$ cat src/rtl/multicycle_ctrl_if.sv
// rtl/multicycle_ctrl_if.sv - controller <-> datapath/memory signal bundle for multicycle_ctrl
//
// master : the control FSM (consumes OP/ZERO/MEM_READY, drives strobes and selects)
// slave  : the datapath and memory port side
//   OP[6:0]         opcode field of the instruction register
//   ZERO            ALU zero flag, same-cycle
//   MEM_READY       memory completes the current access this cycle
//   MEM_REQ         memory access request
//   MEM_WRITE       store (meaningful only with MEM_REQ)
//   ADR_SRC         memory address select: 0 = PC, 1 = ALUOut
//   IR_WRITE        load IR and OldPC
//   PC_WRITE        load PC from the result bus
//   REG_WRITE       register-file write enable
//   ALU_SRC_A[1:0]  00 = PC, 01 = OldPC, 10 = rs1
//   ALU_SRC_B[1:0]  00 = rs2, 01 = immediate, 10 = constant 4
//   ALU_OP[1:0]     00 = add, 01 = subtract/compare, 10 = funct-decoded
//   RESULT_SRC[1:0] 00 = ALUOut, 01 = read data, 10 = ALU result
//   IMM_SRC[1:0]    00 = I, 01 = S, 10 = B, 11 = J
//   RETIRE          one-cycle pulse in the final state of each instruction
//   ILLEGAL         sticky unsupported-opcode flag
//   STATE[3:0]      current FSM state, for debug
interface multicycle_ctrl_if;
    logic [6:0] OP;
    logic       ZERO;
    logic       MEM_READY;
    logic       MEM_REQ;
    logic       MEM_WRITE;
    logic       ADR_SRC;
    logic       IR_WRITE;
    logic       PC_WRITE;
    logic       REG_WRITE;
    logic [1:0] ALU_SRC_A;
    logic [1:0] ALU_SRC_B;
    logic [1:0] ALU_OP;
    logic [1:0] RESULT_SRC;
    logic [1:0] IMM_SRC;
    logic       RETIRE;
    logic       ILLEGAL;
    logic [3:0] STATE;

    modport master (
        input  OP, ZERO, MEM_READY,
        output MEM_REQ, MEM_WRITE, ADR_SRC, IR_WRITE, PC_WRITE, REG_WRITE,
               ALU_SRC_A, ALU_SRC_B, ALU_OP, RESULT_SRC, IMM_SRC,
               RETIRE, ILLEGAL, STATE
    );

    modport slave (
        output OP, ZERO, MEM_READY,
        input  MEM_REQ, MEM_WRITE, ADR_SRC, IR_WRITE, PC_WRITE, REG_WRITE,
               ALU_SRC_A, ALU_SRC_B, ALU_OP, RESULT_SRC, IMM_SRC,
               RETIRE, ILLEGAL, STATE
    );
endinterface

$ cat src/rtl/multicycle_ctrl.sv
// rtl/multicycle_ctrl.sv - control FSM for the multicycle RV32I core
//
// Ports:
//   CLK   in  core clock, rising-edge
//   RST_N in  asynchronous active-low reset
//   bus   master modport of multicycle_ctrl_if (opcode/flags in, strobes/selects out)
//
// Strobes and selects are decoded combinationally from the state register
// (plus MEM_READY / ZERO where a state depends on them). ILLEGAL and the
// state are the only registered outputs.
module multicycle_ctrl (
    input  logic               CLK,
    input  logic               RST_N,
    multicycle_ctrl_if.master  bus
);
    typedef enum logic [3:0] {
        FETCH    = 4'd0,
        DECODE   = 4'd1,
        MEMADR   = 4'd2,
        MEMREAD  = 4'd3,
        MEMWB    = 4'd4,
        MEMWRITE = 4'd5,
        EXECR    = 4'd6,
        ALUWB    = 4'd7,
        EXECI    = 4'd8,
        JAL      = 4'd9,
        BEQ      = 4'd10,
        TRAP     = 4'd11
    } state_t;

    localparam logic [6:0] OP_LOAD  = 7'b0000011;
    localparam logic [6:0] OP_STORE = 7'b0100011;
    localparam logic [6:0] OP_RTYPE = 7'b0110011;
    localparam logic [6:0] OP_ITYPE = 7'b0010011;
    localparam logic [6:0] OP_JAL   = 7'b1101111;
    localparam logic [6:0] OP_BEQ   = 7'b1100011;

    state_t state_q, state_d;
    logic   illegal_q, illegal_d;

    logic       mem_req, mem_write, ir_write, pc_write, reg_write, retire;
    logic       adr_src;
    logic [1:0] alu_src_a, alu_src_b, alu_op, result_src;

    always_comb begin
        state_d = state_q;
        unique case (state_q)
            FETCH:    if (bus.MEM_READY) state_d = DECODE;
            DECODE: begin
                case (bus.OP)
                    OP_LOAD, OP_STORE: state_d = MEMADR;
                    OP_RTYPE:          state_d = EXECR;
                    OP_ITYPE:          state_d = EXECI;
                    OP_JAL:            state_d = JAL;
                    OP_BEQ:            state_d = BEQ;
                    default:           state_d = TRAP;
                endcase
            end
            MEMADR:   state_d = (bus.OP == OP_LOAD) ? MEMREAD : MEMWRITE;
            MEMREAD:  if (bus.MEM_READY) state_d = MEMWB;
            MEMWB:    state_d = FETCH;
            MEMWRITE: if (bus.MEM_READY) state_d = FETCH;
            EXECR:    state_d = ALUWB;
            EXECI:    state_d = ALUWB;
            ALUWB:    state_d = FETCH;
            JAL:      state_d = ALUWB;
            BEQ:      state_d = FETCH;
            TRAP:     state_d = TRAP;
            default:  state_d = FETCH;   // codes 12-15 recover to FETCH
        endcase
    end

    assign illegal_d = illegal_q | (state_d == TRAP);

    always_ff @(posedge CLK or negedge RST_N) begin
        if (!RST_N) begin
            state_q   <= FETCH;
            illegal_q <= 1'b0;
        end else begin
            state_q   <= state_d;
            illegal_q <= illegal_d;
        end
    end

    always_comb begin
        mem_req    = 1'b0;
        mem_write  = 1'b0;
        adr_src    = 1'b0;
        ir_write   = 1'b0;
        pc_write   = 1'b0;
        reg_write  = 1'b0;
        retire     = 1'b0;
        alu_src_a  = 2'b00;
        alu_src_b  = 2'b00;
        alu_op     = 2'b00;
        result_src = 2'b00;
        unique case (state_q)
            FETCH: begin
                mem_req    = 1'b1;
                alu_src_b  = 2'b10;
                result_src = 2'b10;
                ir_write   = bus.MEM_READY;
                pc_write   = bus.MEM_READY;
            end
            DECODE: begin
                alu_src_a = 2'b01;
                alu_src_b = 2'b01;
            end
            MEMADR: begin
                alu_src_a = 2'b10;
                alu_src_b = 2'b01;
            end
            MEMREAD: begin
                mem_req = 1'b1;
                adr_src = 1'b1;
            end
            MEMWB: begin
                result_src = 2'b01;
                reg_write  = 1'b1;
                retire     = 1'b1;
            end
            MEMWRITE: begin
                mem_req   = 1'b1;
                mem_write = 1'b1;
                adr_src   = 1'b1;
                retire    = bus.MEM_READY;
            end
            EXECR: begin
                alu_src_a = 2'b10;
                alu_op    = 2'b10;
            end
            EXECI: begin
                alu_src_a = 2'b10;
                alu_src_b = 2'b01;
                alu_op    = 2'b10;
            end
            ALUWB: begin
                reg_write = 1'b1;
                retire    = 1'b1;
            end
            JAL: begin
                alu_src_a = 2'b01;
                alu_src_b = 2'b10;
                pc_write  = 1'b1;
            end
            BEQ: begin
                alu_src_a = 2'b10;
                alu_op    = 2'b01;
                pc_write  = bus.ZERO;
                retire    = 1'b1;
            end
            default: ;
        endcase
    end

    // Write strobes are masked by RST_N itself so nothing fires while reset
    // is held, even though the state register already reads FETCH.
    assign bus.MEM_REQ    = mem_req   & RST_N;
    assign bus.MEM_WRITE  = mem_write & RST_N;
    assign bus.IR_WRITE   = ir_write  & RST_N;
    assign bus.PC_WRITE   = pc_write  & RST_N;
    assign bus.REG_WRITE  = reg_write & RST_N;
    assign bus.RETIRE     = retire    & RST_N;
    assign bus.ADR_SRC    = adr_src;
    assign bus.ALU_SRC_A  = alu_src_a;
    assign bus.ALU_SRC_B  = alu_src_b;
    assign bus.ALU_OP     = alu_op;
    assign bus.RESULT_SRC = result_src;
    assign bus.ILLEGAL    = illegal_q;
    assign bus.STATE      = state_q;

    always_comb begin
        case (bus.OP)
            OP_STORE: bus.IMM_SRC = 2'b01;
            OP_BEQ:   bus.IMM_SRC = 2'b10;
            OP_JAL:   bus.IMM_SRC = 2'b11;
            default:  bus.IMM_SRC = 2'b00;
        endcase
    end
endmodule

$ cat src/flat_wrapper.sv
// flat-port wrapper written by rule: the top's interface ports become plain ports
module multicycle_ctrl_flat 
  (CLK, RST_N, bus_OP, bus_ZERO, bus_MEM_READY, bus_MEM_REQ, bus_MEM_WRITE, bus_ADR_SRC, bus_IR_WRITE, bus_PC_WRITE, bus_REG_WRITE, bus_ALU_SRC_A, bus_ALU_SRC_B, bus_ALU_OP, bus_RESULT_SRC, bus_IMM_SRC, bus_RETIRE, bus_ILLEGAL, bus_STATE);
  multicycle_ctrl_if bus_i ();
  input  logic CLK;
  input  logic RST_N;
  input wire logic [$bits(bus_i.OP)-1:0] bus_OP;
  input wire logic [$bits(bus_i.ZERO)-1:0] bus_ZERO;
  input wire logic [$bits(bus_i.MEM_READY)-1:0] bus_MEM_READY;
  output wire logic [$bits(bus_i.MEM_REQ)-1:0] bus_MEM_REQ;
  output wire logic [$bits(bus_i.MEM_WRITE)-1:0] bus_MEM_WRITE;
  output wire logic [$bits(bus_i.ADR_SRC)-1:0] bus_ADR_SRC;
  output wire logic [$bits(bus_i.IR_WRITE)-1:0] bus_IR_WRITE;
  output wire logic [$bits(bus_i.PC_WRITE)-1:0] bus_PC_WRITE;
  output wire logic [$bits(bus_i.REG_WRITE)-1:0] bus_REG_WRITE;
  output wire logic [$bits(bus_i.ALU_SRC_A)-1:0] bus_ALU_SRC_A;
  output wire logic [$bits(bus_i.ALU_SRC_B)-1:0] bus_ALU_SRC_B;
  output wire logic [$bits(bus_i.ALU_OP)-1:0] bus_ALU_OP;
  output wire logic [$bits(bus_i.RESULT_SRC)-1:0] bus_RESULT_SRC;
  output wire logic [$bits(bus_i.IMM_SRC)-1:0] bus_IMM_SRC;
  output wire logic [$bits(bus_i.RETIRE)-1:0] bus_RETIRE;
  output wire logic [$bits(bus_i.ILLEGAL)-1:0] bus_ILLEGAL;
  output wire logic [$bits(bus_i.STATE)-1:0] bus_STATE;
  assign bus_i.OP = bus_OP;
  assign bus_i.ZERO = bus_ZERO;
  assign bus_i.MEM_READY = bus_MEM_READY;
  assign bus_MEM_REQ = bus_i.MEM_REQ;
  assign bus_MEM_WRITE = bus_i.MEM_WRITE;
  assign bus_ADR_SRC = bus_i.ADR_SRC;
  assign bus_IR_WRITE = bus_i.IR_WRITE;
  assign bus_PC_WRITE = bus_i.PC_WRITE;
  assign bus_REG_WRITE = bus_i.REG_WRITE;
  assign bus_ALU_SRC_A = bus_i.ALU_SRC_A;
  assign bus_ALU_SRC_B = bus_i.ALU_SRC_B;
  assign bus_ALU_OP = bus_i.ALU_OP;
  assign bus_RESULT_SRC = bus_i.RESULT_SRC;
  assign bus_IMM_SRC = bus_i.IMM_SRC;
  assign bus_RETIRE = bus_i.RETIRE;
  assign bus_ILLEGAL = bus_i.ILLEGAL;
  assign bus_STATE = bus_i.STATE;
  multicycle_ctrl u_core (.CLK(CLK), .RST_N(RST_N), .bus(bus_i));
endmodule
$ cat config.mk
export PLATFORM = asap7
export DESIGN_NAME = multicycle_ctrl_flat
export DESIGN_NICKNAME = d
export VERILOG_FILES = /design/src/rtl/multicycle_ctrl_if.sv /design/src/rtl/multicycle_ctrl.sv /design/src/flat_wrapper.sv
export SDC_FILE = /design/constraint.sdc
export NUM_CORES = 1
export LEC_CHECK = 0
export BUFFER_PORTS_ARGS = -buffer_cell BUFx2_ASAP7_75t_R
export CORE_ASPECT_RATIO = 0.6
export CORE_UTILIZATION = 25
export CORNER = TC
export CTS_CLUSTER_SIZE = 28
export DETAILED_ROUTE_END_ITERATION = 6
export PLACE_DENSITY = 0.49
export SLEW_MARGIN = 20
export SYNTH_ARGS = -nofsm -noshare
export SYNTH_HDL_FRONTEND = slang
export SYNTH_SLANG_ARGS = --single-unit
$ cat constraint.sdc
# times in ps, capacitances in fF
create_clock -name CLK -period 212 [get_ports CLK]
set_input_delay 31.8 -clock CLK [delete_from_list [all_inputs] [get_ports CLK]]
set_output_delay 31.8 -clock CLK [all_outputs]
set_load 0.5 [all_outputs]
$ cat asap7_excerpts/config.mk
# Some lines of asap7/config.mk
# A value set with ?= is a default, which the design's own settings replace.
export DONT_USE_CELLS          = *x1p*_ASAP7* *xp*_ASAP7*
export DONT_USE_CELLS          += SDF* ICG*
export MIN_ROUTING_LAYER       ?= M2
export MIN_CLK_ROUTING_LAYER   ?= M4
export MAX_ROUTING_LAYER       ?= M7
$ cat asap7_excerpts/tech.lef
# Some lines of asap7/lef/asap7_tech_1x_201209.lef
LAYER M1
  TYPE ROUTING ;
  DIRECTION VERTICAL ;
  PITCH 0.036 ;
  WIDTH 0.018 ;
END M1
LAYER M2
  TYPE ROUTING ;
  DIRECTION HORIZONTAL ;
  WIDTH 0.018 ;
  PITCH 0.045 0.036 ;
END M2
LAYER M3
  TYPE ROUTING ;
  DIRECTION VERTICAL ;
  PITCH 0.036 ;
  WIDTH 0.018 ;
END M3
LAYER M4
  TYPE ROUTING ;
  DIRECTION HORIZONTAL ;
  PITCH 0.048 ;
  WIDTH 0.024 ;
END M4
LAYER M5
  TYPE ROUTING ;
  DIRECTION VERTICAL ;
  PITCH 0.048 ;
  WIDTH 0.024 ;
END M5
LAYER M6
  TYPE ROUTING ;
  DIRECTION HORIZONTAL ;
  PITCH 0.064 ;
  WIDTH 0.032 ;
END M6
LAYER M7
  TYPE ROUTING ;
  DIRECTION VERTICAL ;
  PITCH 0.064 ;
  WIDTH 0.032 ;
  TYPE ROUTING ;
  DIRECTION VERTICAL ;
END M7
# Some lines of asap7/lef/asap7sc7p5t_28_R_1x_220121a.lef
SITE asap7sc7p5t
  CLASS CORE ;
  SIZE 0.054 BY 0.270 ;
END asap7sc7p5t
$ cat asap7_excerpts/setRC.tcl
# Some lines of asap7/setRC.tcl
# Resistance in kohm and capacitance in fF, per um of wire. Final timing uses extracted values instead.
set_layer_rc -layer M2 -resistance 4.62311E-02 -capacitance 1.84542E-01
set_layer_rc -layer M3 -resistance 3.63251E-02 -capacitance 1.53955E-01
set_layer_rc -layer M4 -resistance 2.03083E-02 -capacitance 1.89434E-01
set_layer_rc -layer M5 -resistance 1.93005E-02 -capacitance 1.71593E-01
set_layer_rc -layer M6 -resistance 1.18619E-02 -capacitance 1.76146E-01
set_layer_rc -layer M7 -resistance 1.25311E-02 -capacitance 1.47030E-01
set_wire_rc -signal -resistance 3.23151E-02 -capacitance 1.73323E-01
set_wire_rc -clock -resistance 5.13971E-02 -capacitance 1.44549E-01
$ cat asap7_excerpts/cells.lib
/* Excerpt of the cell library that the flow read, with its values unchanged. It holds, for a
   selection of cell families, the type with the most total area after synthesis of the first run.
   It also covers part of the worst setup path after layout of the first run. Some of that path's
   arcs have their delay table, in full. The other tables are samples, cut to their first index
   points. Units and nominal conditions, the same in each file, are given once. Everything else is
   left out. */
/* asap7/lib/NLDM/asap7sc7p5t_AO_RVT_TT_nldm_211120.lib.gz */
library (asap7sc7p5t_AO_RVT_TT_nldm_211120) {
  delay_model : table_lookup;
  capacitive_load_unit (1,ff);
  leakage_power_unit : "1pW";
  time_unit : "1ps";
  voltage_unit : "1V";
  input_threshold_pct_fall : 50;
  input_threshold_pct_rise : 50;
  nom_temperature : 25;
  nom_voltage : 0.7;
  output_threshold_pct_fall : 50;
  output_threshold_pct_rise : 50;
  slew_lower_threshold_pct_fall : 10;
  slew_lower_threshold_pct_rise : 10;
  slew_upper_threshold_pct_fall : 90;
  slew_upper_threshold_pct_rise : 90;
  operating_conditions (PVT_0P7V_25C) {
    process : 1;
    temperature : 25;
    voltage : 0.7;
  }
  lu_table_template (delay_template_7x7_x1) {
    variable_1 : input_net_transition;
    variable_2 : total_output_net_capacitance;
  }
  cell (AO21x1_ASAP7_75t_R) {
    area : 0.08748;
    leakage_power () {
      value : 121.333;
    }
    pin (Y) {
      direction : output;
      function : "(A1 * A2) + (B)";
      max_capacitance : 46.08;
      timing () {
        related_pin : "A1";
        timing_sense : positive_unate;
        timing_type : combinational;
        cell_rise (delay_template_7x7_x1) {
          index_1 ("5, 10, 20, 40, 80, 160, 320");
          index_2 ("0.72, 1.44, 2.88, 5.76, 11.52, 23.04, 46.08");
          values ( \
            "16.8285, 20.1315, 26.1334, 37.6339, 60.389, 105.778, 196.485", \
            "17.9467, 21.2481, 27.2445, 38.7606, 61.5235, 106.916, 197.625", \
            "20.0007, 23.3056, 29.3142, 40.8346, 63.5969, 109.003, 199.711", \
            "23.2077, 26.5691, 32.6803, 44.2963, 67.0603, 112.454, 203.159", \
            "27.6701, 31.1322, 37.3384, 48.9916, 71.9463, 117.421, 208.067", \
            "33.8529, 37.4959, 43.7867, 55.4541, 78.312, 123.786, 214.718", \
            "41.1991, 45.2158, 51.8244, 63.7068, 86.6787, 131.555, 222.424" \
          );
        }
      }
    }
    pin (A1) {
      direction : input;
      capacitance : 0.556025;
    }
    pin (A2) {
      direction : input;
      capacitance : 0.57002;
    }
    pin (B) {
      direction : input;
      capacitance : 0.570737;
    }
  }
}
/* asap7/lib/NLDM/asap7sc7p5t_SEQ_RVT_TT_nldm_220123.lib */
library (asap7sc7p5t_SEQ_RVT_TT_nldm_220123) {
  power_lut_template (passive_power_template_7x1) {
    variable_1 : input_transition_time;
  }
  cell (DFFASRHQNx1_ASAP7_75t_R) {
    area : 0.37908;
    leakage_power () {
      value : 288.555;
    }
    pin (QN) {
      direction : output;
      function : "IQN";
      max_capacitance : 46.08;
    }
    pin (CLK) {
      direction : input;
      capacitance : 0.462899;
      internal_power () {
        when : "(!D * !RESETN * !SETN * !QN)";
        rise_power (passive_power_template_7x1) {
          index_1 ("5, 10");
          values ( \
            "0.267014, 0.264108" \
          );
        }
      }
    }
    pin (D) {
      direction : input;
      capacitance : 0.561679;
    }
    pin (RESETN) {
      direction : input;
      capacitance : 0.73979;
    }
    pin (SETN) {
      direction : input;
      capacitance : 1.07945;
    }
    ff (IQN,IQNN) {
      clear : "!SETN";
      clocked_on : "CLK";
      next_state : "!D";
      preset : "!RESETN";
    }
  }
}
/* asap7/lib/NLDM/asap7sc7p5t_SIMPLE_RVT_TT_nldm_211120.lib.gz */
library (asap7sc7p5t_SIMPLE_RVT_TT_nldm_211120) {
  lu_table_template (delay_template_7x7_x1) {
    variable_1 : input_net_transition;
    variable_2 : total_output_net_capacitance;
  }
  power_lut_template (power_template_7x7_x1) {
    variable_1 : input_transition_time;
    variable_2 : total_output_net_capacitance;
  }
  cell (AND3x1_ASAP7_75t_R) {
    area : 0.08748;
    leakage_power () {
      value : 100.76;
    }
    pin (Y) {
      direction : output;
      function : "(A * B * C)";
      max_capacitance : 46.08;
      timing () {
        related_pin : "A";
        timing_sense : positive_unate;
        timing_type : combinational;
        cell_rise (delay_template_7x7_x1) {
          index_1 ("5, 10, 20, 40, 80, 160, 320");
          index_2 ("0.72, 1.44, 2.88, 5.76, 11.52, 23.04, 46.08");
          values ( \
            "21.9032, 25.6856, 32.1542, 43.9193, 66.7778, 112.209, 202.934", \
            "23.199, 27.0287, 33.423, 45.264, 68.1175, 113.545, 204.27", \
            "26.0651, 29.7847, 36.242, 48.0587, 70.9473, 116.391, 207.117", \
            "30.938, 34.7693, 41.3084, 53.1461, 75.9972, 121.454, 212.187", \
            "37.527, 41.366, 47.9587, 60.032, 83.1851, 128.678, 219.423", \
            "46.8281, 50.8046, 57.4809, 69.4922, 92.6312, 138.593, 229.408", \
            "59.5596, 63.9331, 70.9588, 83.0421, 106.127, 151.84, 243.007" \
          );
        }
      }
      internal_power () {
        related_pin : "C";
        rise_power (power_template_7x7_x1) {
          index_1 ("5, 10");
          index_2 ("0.72, 1.44, 2.88");
          values ( \
            "0.0961498, 0.100344, 0.104852", \
            "0.092988, 0.09699, 0.101525" \
          );
        }
      }
    }
    pin (A) {
      direction : input;
      capacitance : 0.589755;
    }
    pin (B) {
      direction : input;
      capacitance : 0.553015;
    }
    pin (C) {
      direction : input;
      capacitance : 0.55229;
    }
  }
}
## Word-level counts from Yosys, hierarchy flattened

Cells that the tools add are included.
W data, S select, Z words.

| operators by class | value |
|---|---|
| equality and inequality tests | 18 |
| muxes and demuxes | 18 |
| bitwise operators | 7 |
| reductions and logical operators | 12 |

Operators by type and width:

| operator | number |
|---|---|
| $pmux W4 S7 | 1 |
| $eq A4 B4 Y1 const B | 5 |
| $pmux W4 S5 | 1 |
| $eq A4 B3 Y1 const B | 4 |
| $pmux W2 S2 | 4 |
| $eq A7 B6 Y1 const B | 2 |
| $eq A7 B7 Y1 const B | 2 |
| $mux W4 | 3 |
| $reduce_or A2 Y1 | 6 |
| $reduce_or A3 Y1 | 4 |
| $eq A4 B2 Y1 const B | 2 |
| $eq A7 B2 Y1 const B | 1 |
| $eq A7 B5 Y1 const B | 1 |
| $and A1 B1 Y1 | 6 |
| $pmux W2 S3 | 1 |
| $mux W1 | 5 |
| $eq A4 B1 Y1 const B | 1 |
| $logic_not A4 Y1 | 1 |
| $reduce_or A4 Y1 | 1 |
| $mux W3 | 1 |
| $pmux W1 S3 | 1 |
| $pmux W1 S2 | 1 |
| $or A1 B1 Y1 | 1 |

| storage, ports and cells | value |
|---|---|
| bits in registers | 5 |
| input bits | 11 |
| output and inout port bits | 22 |
| word-level logic and storage cells | 57 |

## Longest topological paths before layout

Gate-level depths: netlist of the first run.

| logic depth | value |
|---|---|
| word-level depth | 6 |
| gate-level depth with buffers | 6 |
| gate-level depth less buffers | 5 |

## Least setup slack after synthesis of the first run

Ideal clock, no wire load.

| path | value |
|---|---|
| path type | flip-flop to output port |
| start point | register u_core.state_q[1], in the netlist u_core.bus.STATE[1] |
| end point | output port bus_MEM_REQ |
| arrival time | 194.3 ps |
| data required time | 180.2 ps |
| slack | -14.1 ps |
| stages on the path, launching flop included | 6 |
| path buffers | 2 |
| cells stage by stage | DFFASRHQNx1 BUFx6f BUFx2 XOR2x2 AND3x1 OA21x2 |

| between the ends | value |
|---|---|
| word-level cells in the longest chain between the ends | 4 |
| elaborated cells between the ends (all ways) | 6 |
| those cells by class | eq/ne (2); mux (1); bitwise (1); reduce/logical (2) |

Ends and longest elaborated chain:

| what | RTL line | RTL |
|---|---|---|
| start, declared | multicycle_ctrl.sv:38 | `state_t state_q, state_d;` |
| start signal, assigned | multicycle_ctrl.sv:80 | `state_q <= state_d;` |
| $eq A4 B2 Y1, or another cell as far along | multicycle_ctrl.sv:97 | `unique case (state_q)` |
| $reduce_or A3 Y1 (no source line) (*) | -- |  |
| $mux W1 (*) | multicycle_ctrl.sv:97 |  |
| $and A1 B1 Y1 (*) | multicycle_ctrl.sv:158 | `assign bus.MEM_REQ = mem_req & RST_N;` |
| end, declared | flat_wrapper.sv:10 | `output wire logic [$bits(bus_i.MEM_REQ)-1:0] bus_MEM_REQ;` |

Mark *: on every way between the ends. The rest lies on a longest branch, timed or not.

## Final worst setup path of the first run

| path | value |
|---|---|
| start point | register u_core.state_q[1], in the netlist u_core.bus.STATE[1] |
| end point | output port bus_PC_WRITE |

| between the ends | value |
|---|---|
| word-level cells in the longest chain between the ends | 3 |
| elaborated cells between the ends (all ways) | 5 |
| those cells by class | eq/ne (2); mux (1); bitwise (1); reduce/logical (1) |

Ends and longest elaborated chain:

| what | RTL line | RTL |
|---|---|---|
| $eq A4 B4 Y1 / $logic_not A4 Y1 (equally long branches) | multicycle_ctrl.sv:97 |  |
| $pmux W1 S3 (*) | multicycle_ctrl.sv:97 |  |
| $and A1 B1 Y1 (*) | multicycle_ctrl.sv:161 | `assign bus.PC_WRITE = pc_write & RST_N;` |
| end, declared | flat_wrapper.sv:14 | `output wire logic [$bits(bus_i.PC_WRITE)-1:0] bus_PC_WRITE;` |

Marked as above.

## Cells and area after synthesis of the first run, for the excerpt's cell types

Instances and area:

| cell type | number | total area (µm²) |
|---|---|---|
| DFFASRHQNx1 | 5 | 1.895 |
| AND3x1 | 14 | 1.225 |
| AO21x1 | 14 | 1.225 |
| types not in the excerpt (25) | 61 | 6.036 |
| total | 94 | 10.381 |

## Cell delays on the worst setup path of the routed design of the first run

Extracted parasitics: loads include the wires, and delays are computed at the effective capacitance, not at the whole load.

| start of the path | value |
|---|---|
| path type | flip-flop to output port |
| clock arrival at the launching flip-flop | 35.0 ps |

Arcs:

| cell type | pins | edges | input wire delay (ps) | input slew (ps) | fanout | load (fF) | arc delay (ps) | output arrival (ps) |
|---|---|---|---|---|---|---|---|---|
| DFFASRHQNx1 | CLK -> QN | rise -> fall | 0.0 | 11.6 | 1 | 1.29 | 59.1 | 94.1 |
| BUFx6f | A -> Y | fall -> fall | 0.1 | 26.1 | 9 | 9.62 | 27.4 | 121.6 |
| INVx4 | A -> Y | fall -> rise | 1.2 | 17.5 | 4 | 3.46 | 11.0 | 133.8 |
| AND2x4 | A -> Y | rise -> rise | 0.3 | 12.8 | 5 | 3.01 | 21.0 | 155.1 |
| AO21x1 | A2 -> Y | rise -> rise | 0.2 | 11.9 | 1 | 0.58 | 18.2 | 173.6 |
| AO21x1 | A1 -> Y | rise -> rise | 0.0 | 9.6 | 1 | 0.62 | 17.4 | 191.0 |
| AND3x1 | A -> Y | rise -> rise | 0.0 | 10.0 | 1 | 0.71 | 23.1 | 214.2 |
| BUFx3 | A -> Y | rise -> rise | 0.1 | 13.1 | 1 | 0.80 | 17.0 | 231.3 |

| at the end point | value |
|---|---|
| arrival time | 231.4 ps |
| data required time | 180.2 ps |
| slack | -51.2 ps |

==> results of run 1 <==
==> cells by family (layout without fill, tap and decap cells) <==
| logic type | Yosys count | after routing | synth area share, % |
|---|---|---|---|
| buffers and inverters | 16 | 81 | 11.8 |
| AND/OR/NAND/NOR | 45 | 45 | 41.0 |
| flip-flops | 5 | 5 | 18.3 |
| other | 1 | 5 | 0.421 |
| XOR/XNOR | 2 | 2 | 3.09 |
| AO/OA/AOI/OAI | 25 | 25 | 25.4 |
==> per-layer routing <==
metal	global-route usage (%)	part of all wire (%)	vias to the layer above
M7	0	0	-
M6	0	0	0
M5	2.64	6.3	0
M4	0.987	6.3	24
M3	9.95	43	68
M2	12.3	44	591
M1	-	-	466
==> power groups by stage <==
stage / logic, mW / clock network (mW) / registers, mW
2_1_floorplan: 0.280 / 0 / 0.0540
3_3_place_gp: 0.425 / 0 / 0.0507
3_5_place_dp: 0.422 / 0 / 0.0509
4_1_cts: 0.490 / 0.0300 / 0.0504
5_1_grt: 0.523 / 0.0317 / 0.0506
6_report: 0.503 / 0.0297 / 0.0502
==> registers in the layout, summed over array words and instances, names as in the netlist <==
name and flops:
u_core.bus.ILLEGAL 1, u_core.bus.STATE 4
==> cells in the mapped netlist, types with 2 or more instances <==
master,instances
AND2x2,9
AND3x1,14
AND4x1,3
AO21x1,14
AO32x1,3
BUFx2,2
BUFx6f,3
DFFASRHQNx1,5
INVx1,6
INVx3,2
NAND2x1,6
NOR2x1,4
OA211x2,3
OA21x2,3
OR3x1,2
OR5x1,2
XOR2x2,2
==> worst min path at each step <==
stage | from | endpoint | slack (ps) | depth (start not counted)
2_1_floorplan | RST_N | u_core.bus.ILLEGAL$_DFF_PN0_ | 11 | 0
3_3_place_gp | RST_N | u_core.bus.STATE[3]$_DFF_PN0_ | 35 | 1
3_5_place_dp | RST_N | u_core.bus.STATE[3]$_DFF_PN0_ | 35 | 1
4_1_cts | RST_N | u_core.bus.STATE[3]$_DFF_PN0_ | 13 | 2
5_1_grt | RST_N | u_core.bus.STATE[2]$_DFF_PN0_ | 11 | 2
6_report | RST_N | u_core.bus.STATE[3]$_DFF_PN0_ | 13 | 2
==> critical path, cell delays in order (launching register included) <==
cell	delay (ps)
DFFASRHQNx1	59
BUFx6f	27
INVx4	11
AND2x4	21
AO21x1	18
AO21x1	17
AND3x1	23
BUFx3	17
==> timing repair <==
item | in CTS | in global routing
endpoints found under the setup margin | 17 | 20
resized for setup | 21 | 8
hold buffers | 1 | 0
pin swaps | 7 | 2
setup buffers | 11 | 3
hold endpoints to repair | 5 | 0
cloned | 0 | 0
==> cells in the final DEF (no fill, tap or decap) <==
master,n
OR4x2,1
OR3x1,2
OA211x2,3
AND3x4,1
AO21x1,14
BUFx6f,13
NOR3x1,1
NAND2x1,6
INVx1,6
INVx4,2
AO222x2,1
OR2x2,1
AND4x1,3
AND2x2,5
OR5x1,2
NAND2x2,1
AO32x1,3
INVx3,2
TIEHIx1,5
BUFx2,26
BUFx3,32
AND3x1,13
XOR2x2,2
AO31x2,1
NOR2x2,1
DFFASRHQNx1,5
OA21x2,3
NOR2x1,3
AND2x4,5
==> layout make-up <==
type	count	area share, %
inverters	10	3.25
well taps	36	5.84
repair buffers	67	35.1
multi-input cells	72	42.5
flip-flops and latches	5	10.6
tie cells	5	1.22
clock buffers	4	1.62
==> reports/qor.csv, run 1 <==
stage;metric;value;unit
clock_tree;cts.path.max_buffers;2;
yosys;syn_area_per_cell;0.110;um^2
yosys;synthArstFlopShare;100;%
setup_path;crit_required;180;ps
timing;fin_hold_ws;12.6;ps
drt;wl;303;um
timing;max_freq;3800;MHz
power_and_ir_drop;p_comb_share;86.3;%
clock_tree;cts_inserted_buffers;3;
place;hpwl;238;um
clock_tree;cts_tree;done;
worst_hold_path;min_path_type;input port to async pin;
clock_tree;clk_pin_slew;12;ps
yosys;synth_ff_type;DFFASRHQNx1;
power_and_ir_drop;p_switching;0.216;mW
timing;fin_ws;-51.2;ps
clock_tree;htreeDepth;1;
drt;via_per_inst;5.77;
finish;drive_above_1_share;61.3;%
timing;setup_viol;19;
run;cap_violations;0;
finish;nets;175;
finish;fin_util;44.7;%
place;place.gp.congestion;0.512;
floorplanning;die_h;6.99;um
setup_path;r2r-start;u_core.bus.STATE[2]$_DFF_PN0_;
yosys;seq_area_frac_synth;18.3;%
place;place_inst;182;
setup_path;criticalPathCategory;flip-flop to output port;
global_route;grt.total_usage;5.29;%
global_route;grt_pass1_vias;1137;
timing;slew_violations;0;
drt;vias;1149;
drt;final_antenna_net_count;0;
power_and_ir_drop;swShare;37.1;%
power_and_ir_drop;peakVddDrop;7.63;mV
finish;n_fill_cell;217;
floorplanning;die_x;10.3;um
yosys;yosysTopAreaCell;DFFASRHQNx1;
floorplanning;start_util;25.9;%
drt;wl_m4;19;um
outcome;outcome;finished with violations;
drt;drt_first_pass_iters;2;
clock_tree;clock_latency;35;ps
place;pre_cts_ws;-15.7;ps
drt;wl_m2;133;um
timing;rsz0062_at_grt;true;
place;io_buffer_count;32;
finish;multi_input_area;7.63;um^2
floorplanning;dieArea;72.1;um^2
global_route;grt_pass1_wl;509;um
timing;finalWorstPathRequiredPeriod;263;ps
yosys;yosysTopAreaCellShare;18.3;%
power_and_ir_drop;pwr-share-clk;5.1;%
power_and_ir_drop;power_density;32400;nW/um^2
setup_path;r2r_setup_slack;-24;ps
global_route;grt_start_max_net_pins;12;
setup_path;timing.rr.end;u_core.bus.ILLEGAL$_DFF_PN0_;
timing;relSlewSlack;85.2;%
outcome;violations;setup timing;
timing;setup-tns-final;-563;ps
power_and_ir_drop;power.internal;0.367;mW
finish;syn2layout_area_growth;73.0;%
finish;post-route-cell-area;18.0;um^2
clock_tree;clock-sinks;5;
yosys;yosysUniqueCellTypes;28;
power_and_ir_drop;p_seq_share;8.6;%
setup_path;crit_path_max_fanout;9;
global_route;grt_overflow;0;
setup_path;worstSetupEndpointType;output port;
setup_path;start_kind;flip-flop;
drt;drc;0;
power_and_ir_drop;cellLeakagePower;18.1;nW
timing;fin_skew;1.38;ps
timing;worst_slew_pin_slew;47.2;ps
drt;drt_iter0_drc;1;
power_and_ir_drop;totalPowerFinal;0.583;mW
yosys;synth_seq_cells;5;
timing;hold_viol;0;
finish;fin_cells;199;
setup_path;worstSetupEndpoint;bus_PC_WRITE;
drt;wl_m3;130;um
timing;fin_crit_sh;124;%
yosys;netlist_instances;94;
floorplanning;rows;18;
setup_path;r2r_cells;7;
floorplanning;io_pins;33;
setup_path;critPathArrivalTime;231;ps
drt;routedWlPerCell;1.52;um
clock_tree;clockRootBuffer;BUFx2;
finish;seqCellArea;1.90;um^2
setup_path;startpoint;u_core.bus.STATE[1]$_DFF_PN0_;
finish;num_antenna_cells;0;
yosys;synth-warning-count;1;
yosys;syn_area;10.4;um^2
place;dpl_cell_area;15.8;um^2
floorplanning;core-area;40.2;um^2
yosys;synth.area.top_cells;DFFASRHQNx1 18%, AND3x1 12%, AO21x1 12%;
Power figures use the tool's default switching activity.
==> run 2: changes to the inputs <==
- MAX_ROUTING_LAYER: unset -> M5
==> reports/qor.csv, run 2 (synthesis results as in run 1) <==
stage;metric;value;unit;change
clock_tree;cts.path.max_buffers;2;;unchanged
drt;final_antenna_net_count;0;;unchanged
finish;final_cell_mix;35 x BUFx3, 26 x BUFx2, 13 x AND3x1, 13 x AO21x1, 11 x BUFx6f;;
power_and_ir_drop;p_switching;0.232;mW;+7.3%
setup_path;criticalPathCategory;flip-flop to output port;;
outcome;violations;setup timing;;
drt;drc;0;;unchanged
place;place_inst;182;;unchanged
timing;fin_hold_ws;11.9;ps;-0.710 ps
global_route;grt_pass1_wl;521;um;+2.4%
finish;fin_cells;203;;+2.0%
timing;worst_slew_pin_slew;51.6;ps;+4.36 ps
power_and_ir_drop;peakVddDrop;8.40;mV;+10%
run;cap_violations;0;;unchanged
floorplanning;start_util;25.9;%;unchanged
place;place.gp.congestion;0.579;;+13%
power_and_ir_drop;p_comb_share;86.8;%;+0.5 points
floorplanning;core-area;40.2;um^2;unchanged
setup_path;start_kind;flip-flop;;
setup_path;crit_path_max_fanout;5;;-4
setup_path;critPathArrivalTime;234;ps;+3 ps
power_and_ir_drop;power_density;33700;nW/um^2;+3.8%
timing;fin_skew;1.73;ps;+0.351 ps
drt;wl_m2;140;um;+5.3%
floorplanning;die_h;6.99;um;unchanged
floorplanning;die_x;10.3;um;unchanged
setup_path;worst_path_largest_cell_delay;63;ps;+4 ps
place;pre_cts_ws;-17.8;ps;-2.04 ps
finish;num_antenna_cells;0;;unchanged
timing;relSlewSlack;83.9;%;-1.4 points
place;hpwl;236;um;-1.1%
setup_path;cp_slowest_cell;DFFASRHQNx1;;
timing;finalWorstPathRequiredPeriod;266;ps;+2.86 ps
outcome;outcome;finished with violations;;
timing;hold_viol;0;;unchanged
global_route;grt_overflow;0;;unchanged
global_route;grt.total_usage;7.12;%;+1.8 points
clock_tree;clock_latency;36;ps;about the same
drt;vias;1186;;+3.2%
drt;wl;323;um;+6.6%
setup_path;crit_required;180;ps;about the same
power_and_ir_drop;pwr-share-clk;4.9;%;-0.2 points
timing;fin_ws;-54.0;ps;-2.86 ps
drt;routedWlPerCell;1.59;um;+4.5%
setup_path;path_cells;BUFx6f -> INVx3 -> AND2x4 -> AND3x1 -> AO21x1 -> AND2x2 -> BUFx3;;
drt;wl_m3;149;um;+15%
drt;via_per_inst;5.84;;+1.2%
power_and_ir_drop;cellLeakagePower;18.5;nW;+2.3%
place;io_buffer_count;32;;unchanged
clock_tree;clockRootBuffer;BUFx2;;
floorplanning;io_pins;33;;unchanged
timing;fin_crit_sh;125;%;+1.3 points
timing;setup-tns-final;-646;ps;-82.5 ps
floorplanning;dieArea;72.1;um^2;unchanged
timing;slew_violations;0;;unchanged
drt;drt_first_pass_iters;3;;+1
clock_tree;htreeDepth;1;;unchanged
finish;drive_above_1_share;64.1;%;+2.7 points
finish;final_common_cell;BUFx3;;
timing;max_freq;3760;MHz;-1.1%
power_and_ir_drop;p_seq_share;8.3;%;-0.3 points
global_route;grt_start_max_net_pins;12;;unchanged
clock_tree;clk_pin_slew;12;ps;about the same
floorplanning;rows;18;;unchanged
clock_tree;clock-sinks;5;;unchanged
drt;drt_iter0_drc;10;;+9
drt;wl_m4;21;um;+11%
setup_path;worstSetupEndpointType;output port;;
global_route;grt_pass1_vias;1146;;+0.79%
finish;nets;179;;+2.3%
power_and_ir_drop;power.internal;0.389;mW;+6.0%
clock_tree;cts_tree;done;;
power_and_ir_drop;totalPowerFinal;0.621;mW;+6.5%
clock_tree;cts_inserted_buffers;3;;unchanged
finish;largest_reg_flops;4;;unchanged
power_and_ir_drop;swShare;37.4;%;+0.29 points
timing;rsz0062_at_grt;true;;
worst_hold_path;min_path_type;input port to async pin;;
timing;setup_viol;19;;unchanged
finish;syn2layout_area_growth;77.5;%;
## run 2: cell types whose count changed in the layout (fill, tap and decap cells not counted)
cell     change
BUFx3        +3
BUFx4f       +3
BUFx6f       -2
NAND2x1      -2
NAND2x2      +2
AO21x1       -1
AO21x2       +1
INVx3        -1
INVx4        +1
## run 2: critical path: cells and delay by family (launching register included)
kind	cells	cell delay, ps
AO/OA/AOI/OAI	1	16
buffers and inverters	3	52
flip-flops	1	63
AND/OR/NAND/NOR	3	66
## run 2: area by class of cell
class                           count  area [um^2]
Fill cell                         205         21.7
Inverter                           10        0.598
Clock buffer                        4        0.292
Timing Repair Buffer               71         6.62
Multi-Input combinational cell     72         7.76
Tie cell                            5        0.219
Tap cell                           36         1.05
Sequential cell                     5         1.90
## run 2: repair_timing
item	in CTS	in global routing
setup buffers	9	7
hold buffers	1	0
endpoints found under the hold margin	5	0
gates resized for setup	17	14
endpoints found under the setup margin	17	22
gates cloned	2	0
pin swaps	12	10
## run 2: worst paths after layout
| kind | slack [ps] | to | startpoint | cells after the start |
|---|---|---|---|---|
| max in group asynchronous | 186 | u_core.bus.ILLEGAL$_DFF_PN0_ | RST_N | 2 |
| worst max register to register | -38 | u_core.bus.ILLEGAL$_DFF_PN0_ | u_core.bus.STATE[0]$_DFF_PN0_ | 7 |
| worst min-delay path | 12 | u_core.bus.STATE[3]$_DFF_PN0_ | RST_N | 2 |
| min in group CLK | 65 | u_core.bus.ILLEGAL$_DFF_PN0_ | u_core.bus.ILLEGAL$_DFF_PN0_ | 2 |
| worst max-delay path | -54 | bus_RETIRE | u_core.bus.STATE[2]$_DFF_PN0_ | 7 |
| worst min register to register | 65 | u_core.bus.ILLEGAL$_DFF_PN0_ | u_core.bus.ILLEGAL$_DFF_PN0_ | 2 |
## run 2: through the flow
stage                     area, um^2  utilization (%)
after global routing            18.4             45.9
after CTS                       17.4             43.4
after floorplan                 10.9                -
after detailed placement        15.8             39.3
final                           18.4             45.9
after global placement          15.8             39.3
## run 2: metal layers
layer / global-route usage (%) / up-vias / part of all wire (%)
M7: - / - / 0
M1: - / 474 / -
M5: 1.92 / 0 / 3.7
M4: 1.15 / 25 / 6.5
M6: - / 0 / 0
M2: 12.9 / 612 / 43
M3: 10.6 / 75 / 46
## run 2: power by group through the flow
stage | Sequential (mW) | Combinational, mW | Clock, mW
floorplan | 0.0540 | 0.280 | 0
global placement | 0.0507 | 0.424 | 0
detailed placement | 0.0509 | 0.422 | 0
CTS | 0.0520 | 0.485 | 0.0307
global route | 0.0523 | 0.559 | 0.0326
finish | 0.0516 | 0.539 | 0.0304
==> run 3: changes to the inputs <==
- CTS_BUF_LIST: unset -> BUFx4_ASAP7_75t_R
==> reports/qor.csv, run 3 (synthesis results as in run 1) <==
stage;metric;value;unit;change
setup_path;critPathTopFamily;simple AND/OR/NAND/NOR gates;;
clock_tree;clock-sinks;5;;unchanged
power_and_ir_drop;peakVddDrop;8.76;mV;+4.3%
floorplanning;start_util;25.9;%;unchanged
drt;wl_m2;133;um;-5.0%
finish;nets;180;;+0.56%
drt;via_per_inst;5.97;;+2.1%
timing;rsz0062_at_grt;true;;
finish;largest_reg_flops;4;;unchanged
worst_hold_path;min_path_type;input port to async pin;;
timing;finalWorstPathRequiredPeriod;276;ps;+9.87 ps
setup_path;path_cells;BUFx6f -> INVx4 -> AND2x4 -> AND3x1 -> AO21x1 -> AND2x2 -> BUFx3;;
setup_path;r2r-start;u_core.bus.STATE[2]$_DFF_PN0_;;
setup_path;timing.rr.end;u_core.bus.ILLEGAL$_DFF_PN0_;;
drt;routedWlPerCell;1.60;um;+0.43%
setup_path;r2r_setup_slack;-41;ps;-3 ps
timing;setup_viol;20;;+1
clock_tree;clk_pin_slew;11;ps;about the same
drt;final_antenna_net_count;0;;unchanged
global_route;grt_pass1_vias;1145;;-0.087%
setup_path;worstSetupEndpointType;output port;;
power_and_ir_drop;p_seq_share;8.0;%;-0.3 points
place;place.gp.congestion;0.579;;unchanged
power_and_ir_drop;p_comb_share;85.0;%;-1.8 points
timing;hold_viol;0;;unchanged
setup_path;start_kind;flip-flop;;
timing;slew_violations;0;;unchanged
timing;fin_hold_ws;3.69;ps;-8.19 ps
clock_tree;clock_latency;45;ps;+9 ps
drt;vias;1217;;+2.6%
global_route;grt_overflow;0;;unchanged
finish;final_cell_mix;35 x BUFx3, 20 x BUFx2, 14 x BUFx6f;;
finish;fin_util;47.1;%;+1.2 points
place;hpwl;236;um;unchanged
finish;num_antenna_cells;0;;unchanged
setup_path;crit_required;180;ps;about the same
outcome;outcome;finished with violations;;
setup_path;worst_path_largest_cell_delay;63;ps;about the same
drt;drt_iter0_drc;18;;+8
finish;drive_above_1_share;64.3;%;+0.21 points
setup_path;cp_num_buf_inv;3;;unchanged
finish;final_common_cell;BUFx3;;
floorplanning;die_x;10.3;um;unchanged
clock_tree;clockRootBuffer;BUFx4;;
floorplanning;io_pins;33;;unchanged
finish;n_fill_cell;205;;unchanged
drt;dr.max_layer_used;M5;;
setup_path;startpoint;u_core.bus.STATE[2]$_DFF_PN0_;;
global_route;grt.total_usage;7.14;%;+0.026 points
floorplanning;core-area;40.2;um^2;unchanged
setup_path;crit_path_max_fanout;5;;unchanged
power_and_ir_drop;swShare;36.3;%;-1.1 points
clock_tree;htreeDepth;1;;unchanged
global_route;grt_start_max_net_pins;12;;unchanged
clock_tree;cts.path.max_buffers;2;;unchanged
drt;wl;326;um;+0.93%
power_and_ir_drop;power_density;34100;nW/um^2;+1.2%
power_and_ir_drop;cellLeakagePower;19.5;nW;+5.8%
timing;relSlewSlack;84.0;%;+0.094 points
drt;drc;0;;unchanged
timing;max_freq;3620;MHz;-3.6%
run;cap_violations;0;;unchanged
clock_tree;cts_inserted_buffers;3;;unchanged
floorplanning;die_h;6.99;um;unchanged
global_route;grt_pass1_wl;521;um;unchanged
floorplanning;dieArea;72.1;um^2;unchanged
timing;fin_skew;1.03;ps;-0.706 ps
timing;fin_ws;-63.9;ps;-9.87 ps
setup_path;criticalPathCategory;flip-flop to output port;;
finish;syn2layout_area_growth;82.3;%;
setup_path;cp_slowest_cell;DFFASRHQNx1;;
setup_path;critPathArrivalTime;244;ps;+10 ps
place;pre_cts_ws;-17.8;ps;unchanged
power_and_ir_drop;pwr-share-clk;7.0;%;+2.1 points
setup_path;r2r_cells;8;;+1
drt;drt_first_pass_iters;2;;-1
outcome;violations;setup timing;;
timing;fin_crit_sh;130;%;+4.7 points
timing;setup-tns-final;-795;ps;-149 ps
drt;wl_m3;149;um;unchanged
clock_tree;cts_tree;done;;
power_and_ir_drop;power.internal;0.411;mW;+5.7%
timing;worst_slew_pin_slew;51.3;ps;-0.300 ps
place;io_buffer_count;32;;unchanged
drt;wl_m4;29;um;+38%
floorplanning;rows;18;;unchanged
power_and_ir_drop;p_switching;0.234;mW;+0.90%
[run 3: timing repair]
item,CTS,global route
pin swaps,12,9
setup buffers,9,8
hold buffers,1,0
endpoints found under the setup margin,18,24
cloned,2,0
endpoints found under the hold margin,5,0
resized for setup,17,23
[run 3: cell type report]
class,instances,area [um^2],area share [%]
repair buffers,72,6.91,36.5
tie cells,5,0.219,1.16
clock buffers,4,0.408,2.16
flip-flops and latches,5,1.90,10.0
inverters,10,0.627,3.31
well taps,36,1.05,5.55
multi-input cells,72,7.81,41.3
[run 3: power by group through the flow]
stage                     registers [mW]  logic [mW]  clock network [mW]
after global placement            0.0507       0.424                   0
after global routing              0.0523       0.570              0.0472
after CTS                         0.0520       0.485              0.0453
after floorplan                   0.0540       0.280                   0
after detailed placement          0.0509       0.422                   0
final                             0.0516       0.548              0.0449
[run 3: through the flow]
| stage | instances | total power [mW] | instance area [um^2] |
|---|---|---|---|
| after floorplan | 98 | 0.334 | 10.9 |
| after global placement | 182 | 0.475 | 15.8 |
| after detailed placement | 182 | 0.473 | 15.8 |
| after CTS | 197 | 0.582 | 17.6 |
| after global routing | 204 | 0.669 | 18.9 |
| final | 204 | 0.645 | 18.9 |
[run 3: per-layer routing]
| layer | GRT usage (%) | up-vias |
|---|---|---|
| M7 | - | - |
| M6 | - | 0 |
| M5 | 2.10 | 0 |
| M4 | 1.15 | 25 |
| M3 | 10.5 | 93 |
| M2 | 12.9 | 623 |
| M1 | - | 476 |
[run 3: how the worst max path moves through the flow]
| stage | to | slack (ps) | cells past startpoint |
|---|---|---|---|
| after floorplan | u_core.bus.STATE[2]$_DFF_PN0_ | -5 | 6 |
| after global placement | bus_RETIRE | -15 | 7 |
| after detailed placement | bus_PC_WRITE | -18 | 7 |
| after CTS | bus_PC_WRITE | -64 | 7 |
| after global routing | bus_RETIRE | -72 | 7 |
| final | bus_RETIRE | -64 | 7 |
